### config.mk
export PLATFORM = asap7
export DESIGN_NAME = cdb_arbiter_flat
export DESIGN_NICKNAME = d
export VERILOG_FILES = /design/src/rtl/cdb_arbiter_if.sv /design/src/rtl/cdb_arbiter.sv /design/src/flat_wrapper.sv
export SDC_FILE = /design/constraint.sdc
export NUM_CORES = 1
export LEC_CHECK = 0
export BUFFER_PORTS_ARGS = -buffer_cell BUFx2_ASAP7_75t_R
export CAP_MARGIN = 15
export CORE_UTILIZATION = 50
export CORNER = WC
export DETAILED_ROUTE_END_ITERATION = 7
export HOLD_SLACK_MARGIN = 8.0
export PLACE_DENSITY = 0.73
export SLEW_MARGIN = 20
export SYNTH_ARGS = -nofsm -noshare
export SYNTH_HDL_FRONTEND = slang
export SYNTH_SLANG_ARGS = --single-unit
### constraint.sdc
# times in ps, capacitances in fF
create_clock -name clk -period 490 [get_ports clk]
set_input_delay 98 -clock clk [delete_from_list [all_inputs] [get_ports clk]]
set_output_delay 98 -clock clk [all_outputs]
set_load 2 [all_outputs]
### src/rtl/cdb_arbiter_if.sv
// rtl/cdb_arbiter_if.sv - completion sources and two-port CDB broadcast bundle
interface cdb_arbiter_if #(
   parameter int ROB_BITS  = 4,
   parameter int PREG_BITS = 6
);
   logic [2:0]             src_valid;
   logic [2:0]             src_ready;
   logic [3*ROB_BITS-1:0]  src_rob;
   logic [3*PREG_BITS-1:0] src_rd;
   logic [3*PREG_BITS-1:0] src_rd_old;
   logic [3*32-1:0]        src_result;
   logic [2:0]             src_regwrite;
   logic                   flush;
   logic [1:0]             cdb_valid;
   logic [2*ROB_BITS-1:0]  cdb_rob;
   logic [2*PREG_BITS-1:0] cdb_rd;
   logic [2*PREG_BITS-1:0] cdb_rd_old;
   logic [2*32-1:0]        cdb_result;
   logic [1:0]             cdb_regwrite;
   logic [3:0]             cdb_src;

   modport master (
      output src_valid, src_rob, src_rd, src_rd_old, src_result, src_regwrite, flush,
      input  src_ready, cdb_valid, cdb_rob, cdb_rd, cdb_rd_old, cdb_result, cdb_regwrite, cdb_src
   );

   modport slave (
      input  src_valid, src_rob, src_rd, src_rd_old, src_result, src_regwrite, flush,
      output src_ready, cdb_valid, cdb_rob, cdb_rd, cdb_rd_old, cdb_result, cdb_regwrite, cdb_src
   );
endinterface

### src/rtl/cdb_arbiter.sv
// rtl/cdb_arbiter.sv - three-source, two-port round-robin CDB arbiter with per-source skid buffer
module cdb_arbiter #(
   parameter int ROB_BITS  = 4,
   parameter int PREG_BITS = 6
) (
   input  logic          clk,
   input  logic          rst_n,
   cdb_arbiter_if.slave  bus
);
   // Buffered entry layout: {regwrite, result, rd_old, rd, rob}
   localparam int RD_LSB  = ROB_BITS;
   localparam int OLD_LSB = RD_LSB + PREG_BITS;
   localparam int RES_LSB = OLD_LSB + PREG_BITS;
   localparam int RW_BIT  = RES_LSB + 32;
   localparam int W       = RW_BIT + 1;

   logic [W-1:0] src_entry [3];
   logic [W-1:0] buf_data  [3];
   logic [2:0]   buf_valid;
   logic [W-1:0] cdb_entry [2];
   logic [1:0]   cdb_valid_q;
   logic [3:0]   cdb_src_q;

   logic [1:0]   rr_ptr;
   logic [1:0]   rr_next;
   logic [2:0]   grant;
   logic [1:0]   gnt_valid;
   logic [1:0]   gnt_src [2];
   logic [1:0]   sidx;
   logic [2:0]   capture;

   function automatic logic [1:0] inc3(input logic [1:0] v);
      return (v == 2'd2) ? 2'd0 : v + 2'd1;
   endfunction

   for (genvar i = 0; i < 3; i++) begin : g_src
      assign src_entry[i] = {bus.src_regwrite[i],
                             bus.src_result[i*32 +: 32],
                             bus.src_rd_old[i*PREG_BITS +: PREG_BITS],
                             bus.src_rd[i*PREG_BITS +: PREG_BITS],
                             bus.src_rob[i*ROB_BITS +: ROB_BITS]};
   end

   // A granted buffer frees this cycle, so its source may refill at the same edge
   assign bus.src_ready = {3{!bus.flush}} & (~buf_valid | grant);
   assign capture       = bus.src_valid & bus.src_ready;

   always_ff @(posedge clk or negedge rst_n) begin
      if (!rst_n) begin
         rr_ptr <= 2'd0;
      end else begin
         rr_ptr <= rr_next;
      end
   end

   always_comb begin
      rr_next = rr_ptr;
      if (gnt_valid[1]) begin
         rr_next = inc3(gnt_src[1]);
      end else if (gnt_valid[0]) begin
         rr_next = inc3(gnt_src[0]);
      end
   end

   // Walk sources in rotated priority order; first hit to port0, second to port1
   always_comb begin
      grant      = 3'b000;
      gnt_valid  = 2'b00;
      gnt_src[0] = 2'd0;
      gnt_src[1] = 2'd0;
      sidx       = 2'd0;
      for (int k = 0; k < 3; k++) begin
         sidx = 2'((int'(rr_ptr) + k) % 3);
         if (!bus.flush && buf_valid[sidx]) begin
            if (!gnt_valid[0]) begin
               gnt_valid[0] = 1'b1;
               gnt_src[0]   = sidx;
               grant[sidx]  = 1'b1;
            end else if (!gnt_valid[1]) begin
               gnt_valid[1] = 1'b1;
               gnt_src[1]   = sidx;
               grant[sidx]  = 1'b1;
            end
         end
      end
   end

   always_ff @(posedge clk or negedge rst_n) begin
      if (!rst_n) begin
         buf_valid <= 3'b000;
         for (int i = 0; i < 3; i++) begin
            buf_data[i] <= '0;
         end
      end else if (bus.flush) begin
         buf_valid <= 3'b000;
      end else begin
         for (int i = 0; i < 3; i++) begin
            if (capture[i]) begin
               buf_valid[i] <= 1'b1;
               buf_data[i]  <= src_entry[i];
            end else if (grant[i]) begin
               buf_valid[i] <= 1'b0;
            end
         end
      end
   end

   // Ungranted ports drop valid but keep their last data fields
   always_ff @(posedge clk or negedge rst_n) begin
      if (!rst_n) begin
         cdb_valid_q <= 2'b00;
         cdb_src_q   <= 4'd0;
         for (int p = 0; p < 2; p++) begin
            cdb_entry[p] <= '0;
         end
      end else begin
         for (int p = 0; p < 2; p++) begin
            cdb_valid_q[p] <= gnt_valid[p];
            if (gnt_valid[p]) begin
               cdb_entry[p]          <= buf_data[gnt_src[p]];
               cdb_src_q[p*2 +: 2]   <= gnt_src[p];
            end
         end
      end
   end

   assign bus.cdb_valid = cdb_valid_q;
   assign bus.cdb_src   = cdb_src_q;

   for (genvar p = 0; p < 2; p++) begin : g_port
      assign bus.cdb_rob[p*ROB_BITS +: ROB_BITS]     = cdb_entry[p][0 +: ROB_BITS];
      assign bus.cdb_rd[p*PREG_BITS +: PREG_BITS]    = cdb_entry[p][RD_LSB +: PREG_BITS];
      assign bus.cdb_rd_old[p*PREG_BITS +: PREG_BITS] = cdb_entry[p][OLD_LSB +: PREG_BITS];
      assign bus.cdb_result[p*32 +: 32]              = cdb_entry[p][RES_LSB +: 32];
      assign bus.cdb_regwrite[p]                     = cdb_entry[p][RW_BIT];
   end
endmodule

### src/flat_wrapper.sv
// flat-port wrapper written by rule: the top's interface ports become plain ports
module cdb_arbiter_flat 
#(
   parameter int ROB_BITS  = 4,
   parameter int PREG_BITS = 6
)
  (clk, rst_n, bus_src_valid, bus_src_rob, bus_src_rd, bus_src_rd_old, bus_src_result, bus_src_regwrite, bus_flush, bus_src_ready, bus_cdb_valid, bus_cdb_rob, bus_cdb_rd, bus_cdb_rd_old, bus_cdb_result, bus_cdb_regwrite, bus_cdb_src);
  cdb_arbiter_if #(.ROB_BITS(ROB_BITS), .PREG_BITS(PREG_BITS)) bus_i ();
  input  logic clk;
  input  logic rst_n;
  input wire logic [$bits(bus_i.src_valid)-1:0] bus_src_valid;
  input wire logic [$bits(bus_i.src_rob)-1:0] bus_src_rob;
  input wire logic [$bits(bus_i.src_rd)-1:0] bus_src_rd;
  input wire logic [$bits(bus_i.src_rd_old)-1:0] bus_src_rd_old;
  input wire logic [$bits(bus_i.src_result)-1:0] bus_src_result;
  input wire logic [$bits(bus_i.src_regwrite)-1:0] bus_src_regwrite;
  input wire logic [$bits(bus_i.flush)-1:0] bus_flush;
  output wire logic [$bits(bus_i.src_ready)-1:0] bus_src_ready;
  output wire logic [$bits(bus_i.cdb_valid)-1:0] bus_cdb_valid;
  output wire logic [$bits(bus_i.cdb_rob)-1:0] bus_cdb_rob;
  output wire logic [$bits(bus_i.cdb_rd)-1:0] bus_cdb_rd;
  output wire logic [$bits(bus_i.cdb_rd_old)-1:0] bus_cdb_rd_old;
  output wire logic [$bits(bus_i.cdb_result)-1:0] bus_cdb_result;
  output wire logic [$bits(bus_i.cdb_regwrite)-1:0] bus_cdb_regwrite;
  output wire logic [$bits(bus_i.cdb_src)-1:0] bus_cdb_src;
  assign bus_i.src_valid = bus_src_valid;
  assign bus_i.src_rob = bus_src_rob;
  assign bus_i.src_rd = bus_src_rd;
  assign bus_i.src_rd_old = bus_src_rd_old;
  assign bus_i.src_result = bus_src_result;
  assign bus_i.src_regwrite = bus_src_regwrite;
  assign bus_i.flush = bus_flush;
  assign bus_src_ready = bus_i.src_ready;
  assign bus_cdb_valid = bus_i.cdb_valid;
  assign bus_cdb_rob = bus_i.cdb_rob;
  assign bus_cdb_rd = bus_i.cdb_rd;
  assign bus_cdb_rd_old = bus_i.cdb_rd_old;
  assign bus_cdb_result = bus_i.cdb_result;
  assign bus_cdb_regwrite = bus_i.cdb_regwrite;
  assign bus_cdb_src = bus_i.cdb_src;
  cdb_arbiter #(.ROB_BITS(ROB_BITS), .PREG_BITS(PREG_BITS)) u_core (.clk(clk), .rst_n(rst_n), .bus(bus_i));
endmodule
[Word level (Yosys, flattened, before mapping)]
Cells that the tools add are included.
Cells by class
  $add $sub $neg: 4
  divide/modulo/power cells: 3
  bitwise logic cells: 9
  eq/ne operators: 2
  reductions and logical operators: 14
  magnitude comparators: 8
  mux-type cells: 47
Operators with widths (count)
  $bmux W49 S2: 2
  $mux W49: 4
  $mod A32 B3 Y32 const B: 2
  $mod A3 B3 Y32 const B: 1
  $mux W2: 12
  $mux W3: 6
  $mux W1: 15
  $lt A2 B3 Y1 const B: 3
  $or A3 B3 Y3: 3
  $reduce_bool A3 Y1: 3
  $mux W4: 2
  $and A3 B3 Y3: 2
  $bmux W1 S2: 3
  $demux W1 S2: 3
  $ge A2 B1 Y1 const B: 3
  $ge A3 B3 Y1 const B: 2
  $logic_and A1 B1 Y1: 6
  $not A2 Y3: 2
  $reduce_and A2 Y1: 3
  $add A2 B1 Y2 const B: 2
  $eq A2 B2 Y1 const B: 2
  $add A2 B1 Y3 const B: 1
  $add A2 B2 Y3 const B: 1
  $not A3 Y3: 1
  other kinds (3): 3
Word-level totals
  logic and storage cells: 99
  flip-flop bits (word level): 256
  bits of input ports: 153

[Logic depth before layout (Yosys ltp)]
Gate-level depths: netlist of the first run.
  depth in word-level cells: 17
  gate-level depth with buffers: 10
  mapped depth without buffers: 6

[Worst setup path after synthesis of the first run]
OpenSTA, ideal clock, no wires.
  path type: register -> register
  start point: register u_core.buf_valid[0]
  end point: register u_core.cdb_entry, in the netlist u_core.bus.cdb_result[53]
  clock period less this slack: 452.6 ps
  arrival time: 414.3 ps
  slack: 37.4 ps
  cell stages (with the launch flop): 8
  library setup time: 38.4 ps
  cells stage by stage: DFFASRHQNx1 BUFx3 OR4x1 BUFx2 BUFx2 AND5x1 AO21x1 AOI22x1
On the way
  word-level cells in the longest chain between the ends: 13
  elaborated cells on any way between the ends: 23
RTL lines
  start: declaration: line cdb_arbiter.sv:19  | logic [2:0] buf_valid;
  start signal: assignment: line cdb_arbiter.sv:90  | buf_valid <= 3'b000;
  start signal: assignment: line cdb_arbiter.sv:95  | buf_valid <= 3'b000;
  start signal: indexed assignment: line cdb_arbiter.sv:99  | buf_valid[i] <= 1'b1;
  $bmux W1 S2: line cdb_arbiter.sv:74  | if (!bus.flush && buf_valid[sidx]) begin
  $mux W1 (implied by the code): line cdb_arbiter.sv:74
  $logic_and A1 B1 Y1: line cdb_arbiter.sv:74
  $mux W1: line cdb_arbiter.sv:74
  $mux W2 / $mux W1 (equally long branches): line cdb_arbiter.sv:75  | if (!gnt_valid[0]) begin
  $mux W4 / $mux W2 (equally long branches): line cdb_arbiter.sv:74
  $mux W2: line cdb_arbiter.sv:79  | end else if (!gnt_valid[1]) begin
  $mux W2: line cdb_arbiter.sv:75
  $mux W4: line cdb_arbiter.sv:74
  $not A2 Y3 (implied by the code): line cdb_arbiter.sv:120  | cdb_entry[p] <= buf_data[gnt_src[p]];
  $bmux W49 S2: line cdb_arbiter.sv:120
  $mux W49 (implied by the code) (2 in a row): line cdb_arbiter.sv:120
  end signal: indexed assignment: line cdb_arbiter.sv:120
  end: declaration: line cdb_arbiter.sv:20  | logic [W-1:0] cdb_entry [2];
Parallel ways exist; a longest one is shown, timed or not. The select of a mux whose other input is x is not followed.
A chain may end at the register's enable or synchronous reset.

[Worst setup path after layout of the first run]
  start point: register u_core.buf_valid[2]
  end point: output bus_src_ready[1]
On the way
  word-level cells in the longest chain between the ends: 12
  elaborated cells on any way between the ends: 21
RTL lines
  $bmux W1 S2: line cdb_arbiter.sv:74
  $mux W1 (implied by the code): line cdb_arbiter.sv:74
  $logic_and A1 B1 Y1: line cdb_arbiter.sv:74
  $mux W3: line cdb_arbiter.sv:74
  $or A3 B3 Y3 (no source line)
  $mux W3: line cdb_arbiter.sv:74
  $or A3 B3 Y3 (no source line)
  $mux W3: line cdb_arbiter.sv:79
  $mux W3: line cdb_arbiter.sv:75
  $mux W3 *: line cdb_arbiter.sv:74
  $or A3 B3 Y3 *: line cdb_arbiter.sv:45  | assign bus.src_ready = {3{!bus.flush}} & (~buf_valid | grant);
  $and A3 B3 Y3 *: line cdb_arbiter.sv:45
  end: declaration: line flat_wrapper.sv:18  | output wire logic [$bits(bus_i.src_ready)-1:0] bus_src_ready;
Every way passes the cells marked *; elsewhere a longest branch is shown, timed or not. The select of a mux whose other input is x is not followed.

==> flow_summary_export.csv, run 1 <==
group,metric,value,unit
detailed_routing,wl_per_cell,2.39,um
pwr,p_leak,2620,nW
pwr,power.switching,447,uW
status,violations,"negative setup slack",
synth,ys_seq_area_share,49.0,%
grt,grt_overflow,0,
grt,grt_pass1_vias,15634,
floorplanning,core,392,um2
layout,area_delta_synth_final,32.4,%
pwr,p_per_area,5130,nW/um2
min_path,worstHoldPathType,"primary input to flop",
layout,drive_above_1_share,37.4,%
grt,grt_util_m2,30.6,%
job,maxCapViolations,0,
critical_path,crit_arrival,421,ps
timing,max_freq,1930,MHz
pwr,comb_power_share,29.9,%
timing,fin_crit,519,ps
detailed_routing,routed_wl,5.63,mm
layout,utilization,67.0,%
critical_path,r2r_slack,-25,ps
grt,grt_max_degree,69,
detailed_routing,drtIter0Drc,381,
clock_tree,tritoncts,"built",
layout,fillers,1948,
timing,worst_pin_slew,199,ps
floorplanning,rows,73,
status,status,"complete, but fails checks",
critical_path,ff2ff_path_depth,8,
detailed_routing,vias_per_cell,7.25,
floorplanning,die_w,21.9,um
critical_path,r2r-end,"u_core.bus.cdb_rd[11]",
grt,grt_pass1_wl,8.35,mm
synth,yosys_warnings,1,
clock_tree,clock_sinks,256,
synth,ys_ff_latch,256,
grt,grtUsagem4,3.57,%
layout,layout.nets,2341,
synth,synthDistinctLibCells,30,
timing,drv_slew,0,
clock_tree,cts_buffer_depth,3,
placed_design,dpl.hpwl,3.59,mm
pwr,finalPower,1.35,mW
timing,finClkSkew,11.9,ps
placed_design,place.port_buffers,259,
detailed_routing,firstDrtPassIters,4,
floorplanning,start_util,50.6,%
floorplanning,io_pins,260,
detailed_routing,drc,0,
critical_path,crit_required,392,ps
synth,synth_cells,1371,
detailed_routing,dr_total_vias,17063,
grt,use_m3,28.6,%
timing,timing.final.crit_share,106,%
critical_path,start_kind,"flop",
synth,syn_area_per_cell,0.144,um2
critical_path,critPathCaptureType,"primary output",
clock_tree,clock_latency,145,ps
timing,hold_violations,0,
clock_tree,cts-htree-levels,2,
synth,synthesis.area,198,um2
critical_path,crit_path_end,"bus_src_ready[1]",
clock_tree,clkTransAtPathRegs,22,ps
pwr,switching_share,33.2,%
layout,num_antenna_cells,0,
floorplanning,dieArea,480,um2
grt,grt_busiest_layer,"M2",
placed_design,dp_slack,-6.31,ps
pwr,clock_power_share,30.1,%
clock_tree,cts_inserted_buffers,35,
critical_path,worstSetupPathType,"flop to primary output",
critical_path,cp-startpoint,"u_core.buf_valid[2]",
grt,grt_usage,13.6,%
clock_tree,cts_root_buffer,"BUFx4",
critical_path,critPathMaxFanout,4,
timing,tns,-1011,ps
pwr,p_seq_share,40.0,%
critical_path,r2r_start,"u_core.buf_valid[2]",
timing,finalSetupViolations,53,
timing,slew_headroom,37.7,%
pwr,power.internal,896,uW
timing,rsz0062_at_grt,"yes",
placed_design,gp_congestion,0.582,
detailed_routing,ant_nets,0,
pwr,ir_worst_vdd,2.00,mV
floorplanning,die_h,21.9,um
timing,worst_slack,-28.7,ps
## per-layer routing
metal  vias to the layer above  routed length (um)
M2                        9180                1800
M6                           0                   1
M1                        6071                   -
M4                         248                 772
M5                           4                 232
M7                           -                   0
M3                        1560                2820
## flip-flops by register name, summed over array words and instances, names as in the netlist
register                 count
u_core.buf_valid             3
u_core.rr_ptr                2
u_core.bus.cdb_rd           12
u_core.bus.cdb_rd_old       12
u_core.bus.cdb_regwrite      2
u_core.bus.cdb_rob           8
u_core.bus.cdb_src           4
u_core.bus.cdb_valid         2
u_core.buf_data            147
u_core.bus.cdb_result       64
## logic make-up after synthesis
kind of cell / Yosys count / synth area share, %
AOI/OAI and AO/OA: 469 / 25.6
xor gates and xnor gates: 2 / 0.162
buffers and inverters: 281 / 8.46
DFF: 256 / 49.0
other: 1 / 0.0221
and+or+nand+nor: 362 / 16.8
## how the worst min path moves through the flow
stage	startpoint	endpoint	slack, ps	cells past startpoint
detailed placement	u_core.bus.cdb_src[1]	u_core.bus.cdb_src[1]	84	1
floorplan	rst_n	u_core.buf_data[0]	70	0
global route	bus_src_result[52]	u_core.buf_data[85]	8	3
global placement	u_core.bus.cdb_src[2]	u_core.bus.cdb_src[2]	82	1
finish	bus_src_result[51]	u_core.buf_data[84]	18	3
CTS	bus_src_result[74]	u_core.buf_data[26]	8	3
## cell usage after synthesis, drive strengths merged
cell | instances | share of area (%)
DFFASRHQN | 256 | 49
OR4 | 2 | 0.10
INV | 159 | 3.5
AOI221 | 6 | 0.62
OR2 | 2 | 0.088
NOR2 | 205 | 9.1
TIEHI | 1 | 0.022
AO21 | 248 | 11
AND4 | 1 | 0.052
XOR2 | 1 | 0.081
AO22 | 1 | 0.066
OAI22 | 2 | 0.15
BUF | 122 | 4.9
AO221 | 51 | 3.8
NAND2 | 47 | 2.1
XNOR2 | 1 | 0.081
OR3 | 2 | 0.088
AOI21 | 50 | 2.9
AND2 | 47 | 2.1
OAI21 | 4 | 0.24
AND5 | 49 | 2.9
AOI22 | 45 | 3.3
OA211 | 51 | 3.0
AND3 | 7 | 0.31
OA21 | 11 | 0.57
## layout by cell type (no fill, tap or decap), drive strengths merged
master     Yosys  final
AND2          47     47
AND3           7      7
AND4           1      1
AND5          49     49
AO21         248    248
AO22           1      1
AO221         51     51
AOI21         50     50
AOI22         45     45
AOI221         6      6
BUF          122    700
DFFASRHQN    256    256
INV          159    163
NAND2         47     47
NOR2         205    205
OA21          11     11
OA211         51     51
OAI21          4      4
OAI22          2      2
OR2            2      2
OR3            2      2
OR4            2      2
TIEHI          1    256
XNOR2          1      1
XOR2           1      1
## timing repair
item,in CTS,in global routing
gates cloned,0,2
setup buffers,14,10
setup endpoints to repair,26,93
hold buffers,249,48
gates resized for setup,9,21
endpoints found under the hold margin,184,53
pin swaps,2,2
## stage by stage
stage	hold WS (ps)	instances	area [um2]
after detailed placement	84.1	1972	229
after floorplan	69.8	1626	209
final	17.5	2354	262
after CTS	8.00	2292	257
after global routing	8.37	2354	262
after global placement	81.8	1972	229
## power groups by stage
stage,Combinational [mW],Clock (mW),Sequential [mW]
floorplan,0.262,0,0.532
global placement,0.352,0,0.546
detailed placement,0.356,0,0.545
CTS,0.391,0.408,0.537
global route,0.422,0.425,0.542
finish,0.403,0.405,0.538
## critical path, stage by stage (launching register included)
cell	delay, ps
DFFASRHQNx1	111
BUFx3	46
NOR2x2	17
AND3x1	45
NOR2x1	23
BUFx3	34
## layout make-up
type / count / area, um2 / area share, %
clock inverters: 4 / 0.321 / 0.122
repair buffers: 647 / 50.4 / 19.2
clock buffers: 53 / 7.68 / 2.93
multi-input cells: 833 / 84.4 / 32.2
tie cells: 256 / 11.2 / 4.27
inverters: 159 / 7.00 / 2.67
flip-flops and latches: 256 / 97.0 / 37.0
well taps: 146 / 4.26 / 1.62
No activity file was read; power rests on OpenSTA's default activity.
==> run 2: changes to the inputs <==
--- a/config.mk
+++ b/config.mk
@@ -11,7 +11,7 @@
 export CORNER = WC
 export DETAILED_ROUTE_END_ITERATION = 7
 export HOLD_SLACK_MARGIN = 8.0
-export PLACE_DENSITY = 0.73
+export PLACE_DENSITY = 0.76
 export SLEW_MARGIN = 20
 export SYNTH_ARGS = -nofsm -noshare
 export SYNTH_HDL_FRONTEND = slang
==> constraint.sdc (replaced) <==
# times in ps, capacitances in fF
create_clock -name clk -period 430 [get_ports clk]
set_input_delay 86 -clock clk [delete_from_list [all_inputs] [get_ports clk]]
set_output_delay 86 -clock clk [all_outputs]
set_load 2 [all_outputs]
==> run 2 against run 1 <==
The run still ends with negative setup slack unresolved. Final cell count rose by 5.6%. Die area is the same. Routed wire length grew 18%. Critical endpoint is now u_core.bus.cdb_rd[7]. Largest cell class unchanged.
==> flow_summary_export.csv, run 2 (same netlist as run 1, synthesis figures left out) <==
group,metric,value,unit
grt,grt_util_m2,34.5,%
pwr,p_seq_share,39.1,%
critical_path,r2r-end,"u_core.bus.cdb_rd[7]",
detailed_routing,wl_per_cell,2.66,um
layout,final_common_cell,"BUFx2",
floorplanning,core,392,um2
detailed_routing,ant_nets,0,
detailed_routing,dr_total_vias,18590,
clock_tree,clkTransAtPathRegs,22,ps
timing,finClkSkew,13.2,ps
detailed_routing,drc,0,
status,violations,"negative setup slack",
critical_path,critPathCaptureType,"flop",
critical_path,cpMaxStageDelayCell,"OR4x2",
timing,timing.final.crit_share,124,%
critical_path,critical_path.max_stage_delay,99,ps
clock_tree,cts_buffer_depth,3,
detailed_routing,firstDrtPassIters,4,
critical_path,crit_required,536,ps
grt,grt_busiest_layer,"M2",
critical_path,crit_chain,"BUFx3, BUFx6f, BUFx12f, BUFx12f, OA21x2, OR4x2, BUFx6f, BUFx12f, AO21x1, AOI22x1",
grt,grt_overflow,0,
status,status,"complete, but fails checks",
timing,finalSetupViolations,251,
pwr,ir_worst_vdd,2.53,mV
pwr,p_leak,3260,nW
critical_path,cp_common_cell,"BUFx12f",
clock_tree,cts-htree-levels,2,
clock_tree,cts_inserted_buffers,34,
grt,use_m3,33.5,%
placed_design,gp_congestion,0.570,
critical_path,start_kind,"flop",
grt,grt_usage,15.7,%
placed_design,place.port_buffers,259,
layout,largest_register_ffs,147,
placed_design,postPlaceCellArea,234,um2
critical_path,crit_arrival,639,ps
grt,grtUsagem4,4.43,%
floorplanning,die_w,21.9,um
critical_path,path_depth,10,
placed_design,dpl.hpwl,3.76,mm
floorplanning,die_h,21.9,um
critical_path,worstSetupPathType,"flop to flop",
timing,slew_headroom,51.6,%
detailed_routing,routed_wl,6.61,mm
grt,grt_max_degree,55,
timing,drv_slew,0,
timing,worst_pin_slew,155,ps
floorplanning,start_util,50.6,%
pwr,power.internal,1.04,mW
detailed_routing,drtIter0Drc,536,
timing,hold_violations,0,
layout,mostFrequentLayoutCells,"618 x BUFx2, 256 x DFFASRHQNx1, 256 x TIEHIx1",
floorplanning,rows,73,
layout,drive_above_1_share,41.5,%
grt,grt_pass1_vias,16894,
floorplanning,dieArea,480,um2
pwr,comb_power_share,32.4,%
critical_path,r2r_slack,-103,ps
layout,num_antenna_cells,0,
clock_tree,clock_latency,144,ps
critical_path,worst-path-buf-inv,6,
timing,rsz0062_at_grt,"yes",
timing,worst_slack,-103,ps
critical_path,critPathMaxFanout,7,
min_path,worstHoldPathType,"primary input to flop",
clock_tree,tritoncts,"built",
layout,stdcell_area,285,um2
detailed_routing,vias_per_cell,7.48,
critical_path,critPathTopFamily,"buffers and inverters",
critical_path,ff2ff_path_depth,10,
placed_design,dp_slack,-15.1,ps
clock_tree,clock_sinks,256,
layout,area_delta_synth_final,43.7,%
pwr,p_per_area,5540,nW/um2
timing,fin_crit,533,ps
clock_tree,cts_root_buffer,"BUFx4",
layout,utilization,72.7,%
job,maxCapViolations,0,
grt,grt_pass1_wl,9.47,mm
pwr,power.switching,530,uW
pwr,clock_power_share,28.5,%
critical_path,r2r_start,"u_core.buf_valid[0]",
layout,layout.nets,2478,
floorplanning,io_pins,260,
pwr,switching_share,33.6,%
critical_path,crit_path_end,"u_core.bus.cdb_rd[7]",
layout,largest_register,"u_core.buf_data",
timing,max_freq,1870,MHz
critical_path,cp-startpoint,"u_core.buf_valid[0]",
[run 2: cell count changes in the layout (fill, tap and decap cells not counted), sizes merged]
cell	before	now
BUF	700	830
AND2	47	49
INV	163	161
OA211	51	52
[run 2: power by group through the flow]
stage          registers (mW)  clock network (mW)  logic, mW
3_5_place_dp            0.621                   0      0.417
4_1_cts                 0.614               0.446      0.491
2_1_floorplan           0.607                   0      0.299
6_report                0.616               0.450      0.511
5_1_grt                 0.620               0.465      0.530
3_3_place_gp            0.622                   0      0.411
[run 2: worst min-delay path by stage]
stage	startpoint	slack, ps	to	cells after the start
2_1_floorplan	rst_n	58	u_core.buf_data[0]	0
3_3_place_gp	u_core.bus.cdb_src[1]	84	u_core.bus.cdb_src[1]	1
3_5_place_dp	u_core.bus.cdb_src[1]	85	u_core.bus.cdb_src[1]	1
4_1_cts	bus_src_valid[0]	8	u_core.buf_valid[0]	3
5_1_grt	bus_src_valid[2]	16	u_core.buf_valid[2]	3
6_report	bus_src_rd_old[15]	25	u_core.buf_data[13]	4
[run 2: metal layers]
layer,up-vias,wire (um),part of all wire (%)
M7,-,0,0
M3,2006,3340,50
M4,275,1110,17
M1,6344,-,-
M6,2,0,0
M5,2,241,3.6
M2,9961,1930,29
[run 2: tightest hold or removal path: stages]
cell    delay (ps)
BUFx2           23
BUFx2           26
BUFx2           26
AO21x1          30
[run 2: timing repair]
action / in CTS / in global routing
pin swaps: 48 / 58
hold buffers: 299 / 3
endpoints found under the setup margin: 236 / 252
gates cloned: 40 / 19
hold endpoints to repair: 204 / 7
setup buffers: 43 / 15
[run 2: layout make-up]
class                   count  area, um2
inverters                 159       7.03
tie cells                 256       11.2
clock inverters             2      0.146
well taps                 146       4.26
repair buffers            782       70.8
multi-input cells         836       86.9
flip-flops and latches    256       97.0
clock buffers              48       7.35
fillers                  1768        107
[run 2: metrics by stage]
| stage | setup TNS (ps) | total power, mW | instances | hold slack, ps |
|---|---|---|---|---|
| detailed placement | -1797 | 1.04 | 2020 | 84.8 |
| finish | -14529 | 1.58 | 2485 | 24.7 |
| floorplan | -416 | 0.906 | 1626 | 57.8 |
| CTS | -8926 | 1.55 | 2452 | 8.32 |
| global placement | -702 | 1.03 | 2020 | 83.8 |
| global route | -15020 | 1.62 | 2485 | 15.7 |
==> run 3: changes to the inputs <==
==> constraint.sdc (replaced) <==
# times in ps, capacitances in fF
create_clock -name clk -period 430 [get_ports clk]
set_input_delay 107.5 -clock clk [delete_from_list [all_inputs] [get_ports clk]]
set_output_delay 107.5 -clock clk [all_outputs]
set_load 2 [all_outputs]
==> run 3 against run 2 <==
The run still ends with negative setup slack unresolved. Clock power increased by 6.4%. Largest power group unchanged. Clock skew decreased by 3.2 ps. Register-to-register slack improved by 29 ps. Critical path type is now flop to primary output. Largest cell class unchanged. Final area decreased by 6.5%.
==> flow_summary_export.csv, run 3 (same netlist as run 1, synthesis figures left out) <==
group,metric,value,unit
status,status,"complete, but fails checks",
status,violations,"negative setup slack",
placed_design,gp_congestion,0.578,
detailed_routing,firstDrtPassIters,4,
floorplanning,rows,73,
floorplanning,die_h,21.9,um
detailed_routing,drc,0,
floorplanning,dieArea,480,um2
critical_path,critical_path.max_stage_delay,97,ps
detailed_routing,drtIter0Drc,504,
timing,worst_slack,-114,ps
clock_tree,clock_sinks,256,
timing,finClkSkew,9.95,ps
clock_tree,cts_inserted_buffers,34,
timing,timing.final.crit_share,127,%
timing,drv_slew,0,
grt,grt_overflow,0,
clock_tree,clkTransAtPathRegs,22,ps
grt,grt_pass1_vias,15500,
floorplanning,io_pins,260,
layout,num_antenna_cells,0,
critical_path,worst-path-buf-inv,2,
floorplanning,die_w,21.9,um
critical_path,critPathTopFamily,"simple AND/OR/NAND/NOR gates",
clock_tree,cts_root_buffer,"BUFx4",
grt,grt_pass1_wl,8.62,mm
critical_path,critPathMaxFanout,4,
timing,finalSetupViolations,202,
timing,fin_crit,544,ps
timing,tns,-6214,ps
layout,area_delta_synth_final,34.4,%
layout,layout.nets,2289,
timing,hold_violations,0,
pwr,p_per_area,5900,nW/um2
layout,largest_register_ffs,147,
critical_path,crit_arrival,437,ps
critical_path,crit_chain,"BUFx3, OR3x1, NOR2x1, NOR2x1, BUFx3",
clock_tree,tritoncts,"built",
job,maxCapViolations,0,
pwr,p_leak,2870,nW
placed_design,dpl.hpwl,3.74,mm
detailed_routing,ant_nets,0,
clock_tree,cts_buffer_depth,3,
placed_design,place.port_buffers,259,
placed_design,dp_slack,-17.4,ps
detailed_routing,wl_per_cell,2.53,um
timing,max_freq,1840,MHz
layout,mostFrequentLayoutCells,"476 x BUFx2, 256 x DFFASRHQNx1, 256 x TIEHIx1",
timing,worst_pin_slew,185,ps
critical_path,critPathCaptureType,"primary output",
detailed_routing,routed_wl,5.82,mm
floorplanning,start_util,50.6,%
detailed_routing,vias_per_cell,7.36,
layout,fillers,1863,
detailed_routing,dr_total_vias,16925,
timing,rsz0062_at_grt,"yes",
timing,slew_headroom,42.3,%
layout,final_common_cell,"BUFx2",
clock_tree,clock_latency,143,ps
layout,largest_register,"u_core.buf_data",
critical_path,start_kind,"flop",
min_path,worstHoldPathType,"primary input to flop",
grt,grt_max_degree,60,
critical_path,cpMaxStageDelayCell,"DFFASRHQNx1",
floorplanning,core,392,um2
critical_path,crit_required,323,ps
pwr,ir_worst_vdd,2.36,mV
pwr,finalPower,1.57,mW
layout,drive_above_1_share,36.7,%
critical_path,r2r_slack,-75,ps
grt,grt_usage,14.3,%
critical_path,worstSetupPathType,"flop to primary output",
clock_tree,cts-htree-levels,2,
==> run 3: changes by cell type in the layout (fill, tap and decap cells not counted), sizes merged <==
| cell | before | now |
|---|---|---|
| OA211 | 52 | 51 |
| INV | 161 | 159 |
| BUF | 830 | 647 |
==> run 3: cell type report <==
cell class | count | area (um2) | area share (%)
tap | 146 | 4.26 | 1.60
clock buffer | 53 | 8.33 | 3.13
multi-input combinational | 835 | 86.0 | 32.3
tie | 256 | 11.2 | 4.21
timing repair buffer | 594 | 52.3 | 19.6
sequential | 256 | 97.0 | 36.5
inverter | 159 | 7.06 | 2.65
==> run 3: where the power goes <==
part,total [mW],switching [mW],internal (mW)
clock network,0.479,0.194,0.285
logic,0.475,0.240,0.233
registers,0.616,0.0774,0.538
total,1.57,0.511,1.06
==> run 3: metal layers <==
layer | global-route usage (%) | part of all wire, % | vias to the layer above | wire length (um)
M2 | 32.3 | 30 | 9091 | 1770
M7 | 0 | 0 | - | 0
M1 | - | - | 5966 | -
M4 | 4.21 | 16 | 247 | 916
M6 | 0 | 0.017 | 0 | 1
M5 | 3.25 | 3.4 | 4 | 196
M3 | 30.4 | 50 | 1617 | 2930
==> run 3: what timing repair did <==
action,CTS,global route
resized for setup,113,33
setup buffers,24,9
cloned,22,4
endpoints found under the setup margin,234,264
hold buffers,152,1
endpoints found under the hold margin,204,1
pin swaps,12,7
==> run 3: path summary, 6_finish.rpt <==
check,startpoint,endpoint,cells past startpoint
worst max-delay path,u_core.buf_valid[0],bus_src_ready[0],5
worst min-delay path,bus_src_result[72],u_core.buf_data[24],3
worst max register to register,u_core.buf_valid[0],u_core.bus.cdb_result[56],10
worst min register to register,u_core.bus.cdb_src[0],u_core.bus.cdb_src[0],1
max in group asynchronous,rst_n,u_core.bus.cdb_result[16],4
min in group asynchronous,rst_n,u_core.bus.cdb_rob[2],3
==> run 3: worst register-to-register path, delay by kind of cell, from the launching register on <==
family / cells / stage delay (ps)
flops: 1 / 97
compound gates: 4 / 136
buf+inv: 5 / 173
simple gates: 1 / 62
==> run 3: metrics by stage <==
step / util (%) / cell area (um2) / std cells / hold WS, ps
after floorplan: - / 209 / 1626 / 79.3
after global placement: 60.1 / 235 / 2035 / 83.8
after detailed placement: 60.1 / 235 / 2035 / 84.6
after CTS: 67.4 / 264 / 2285 / 12.4
after global routing: 67.9 / 266 / 2299 / 8.08
final: 67.9 / 266 / 2299 / 21.1
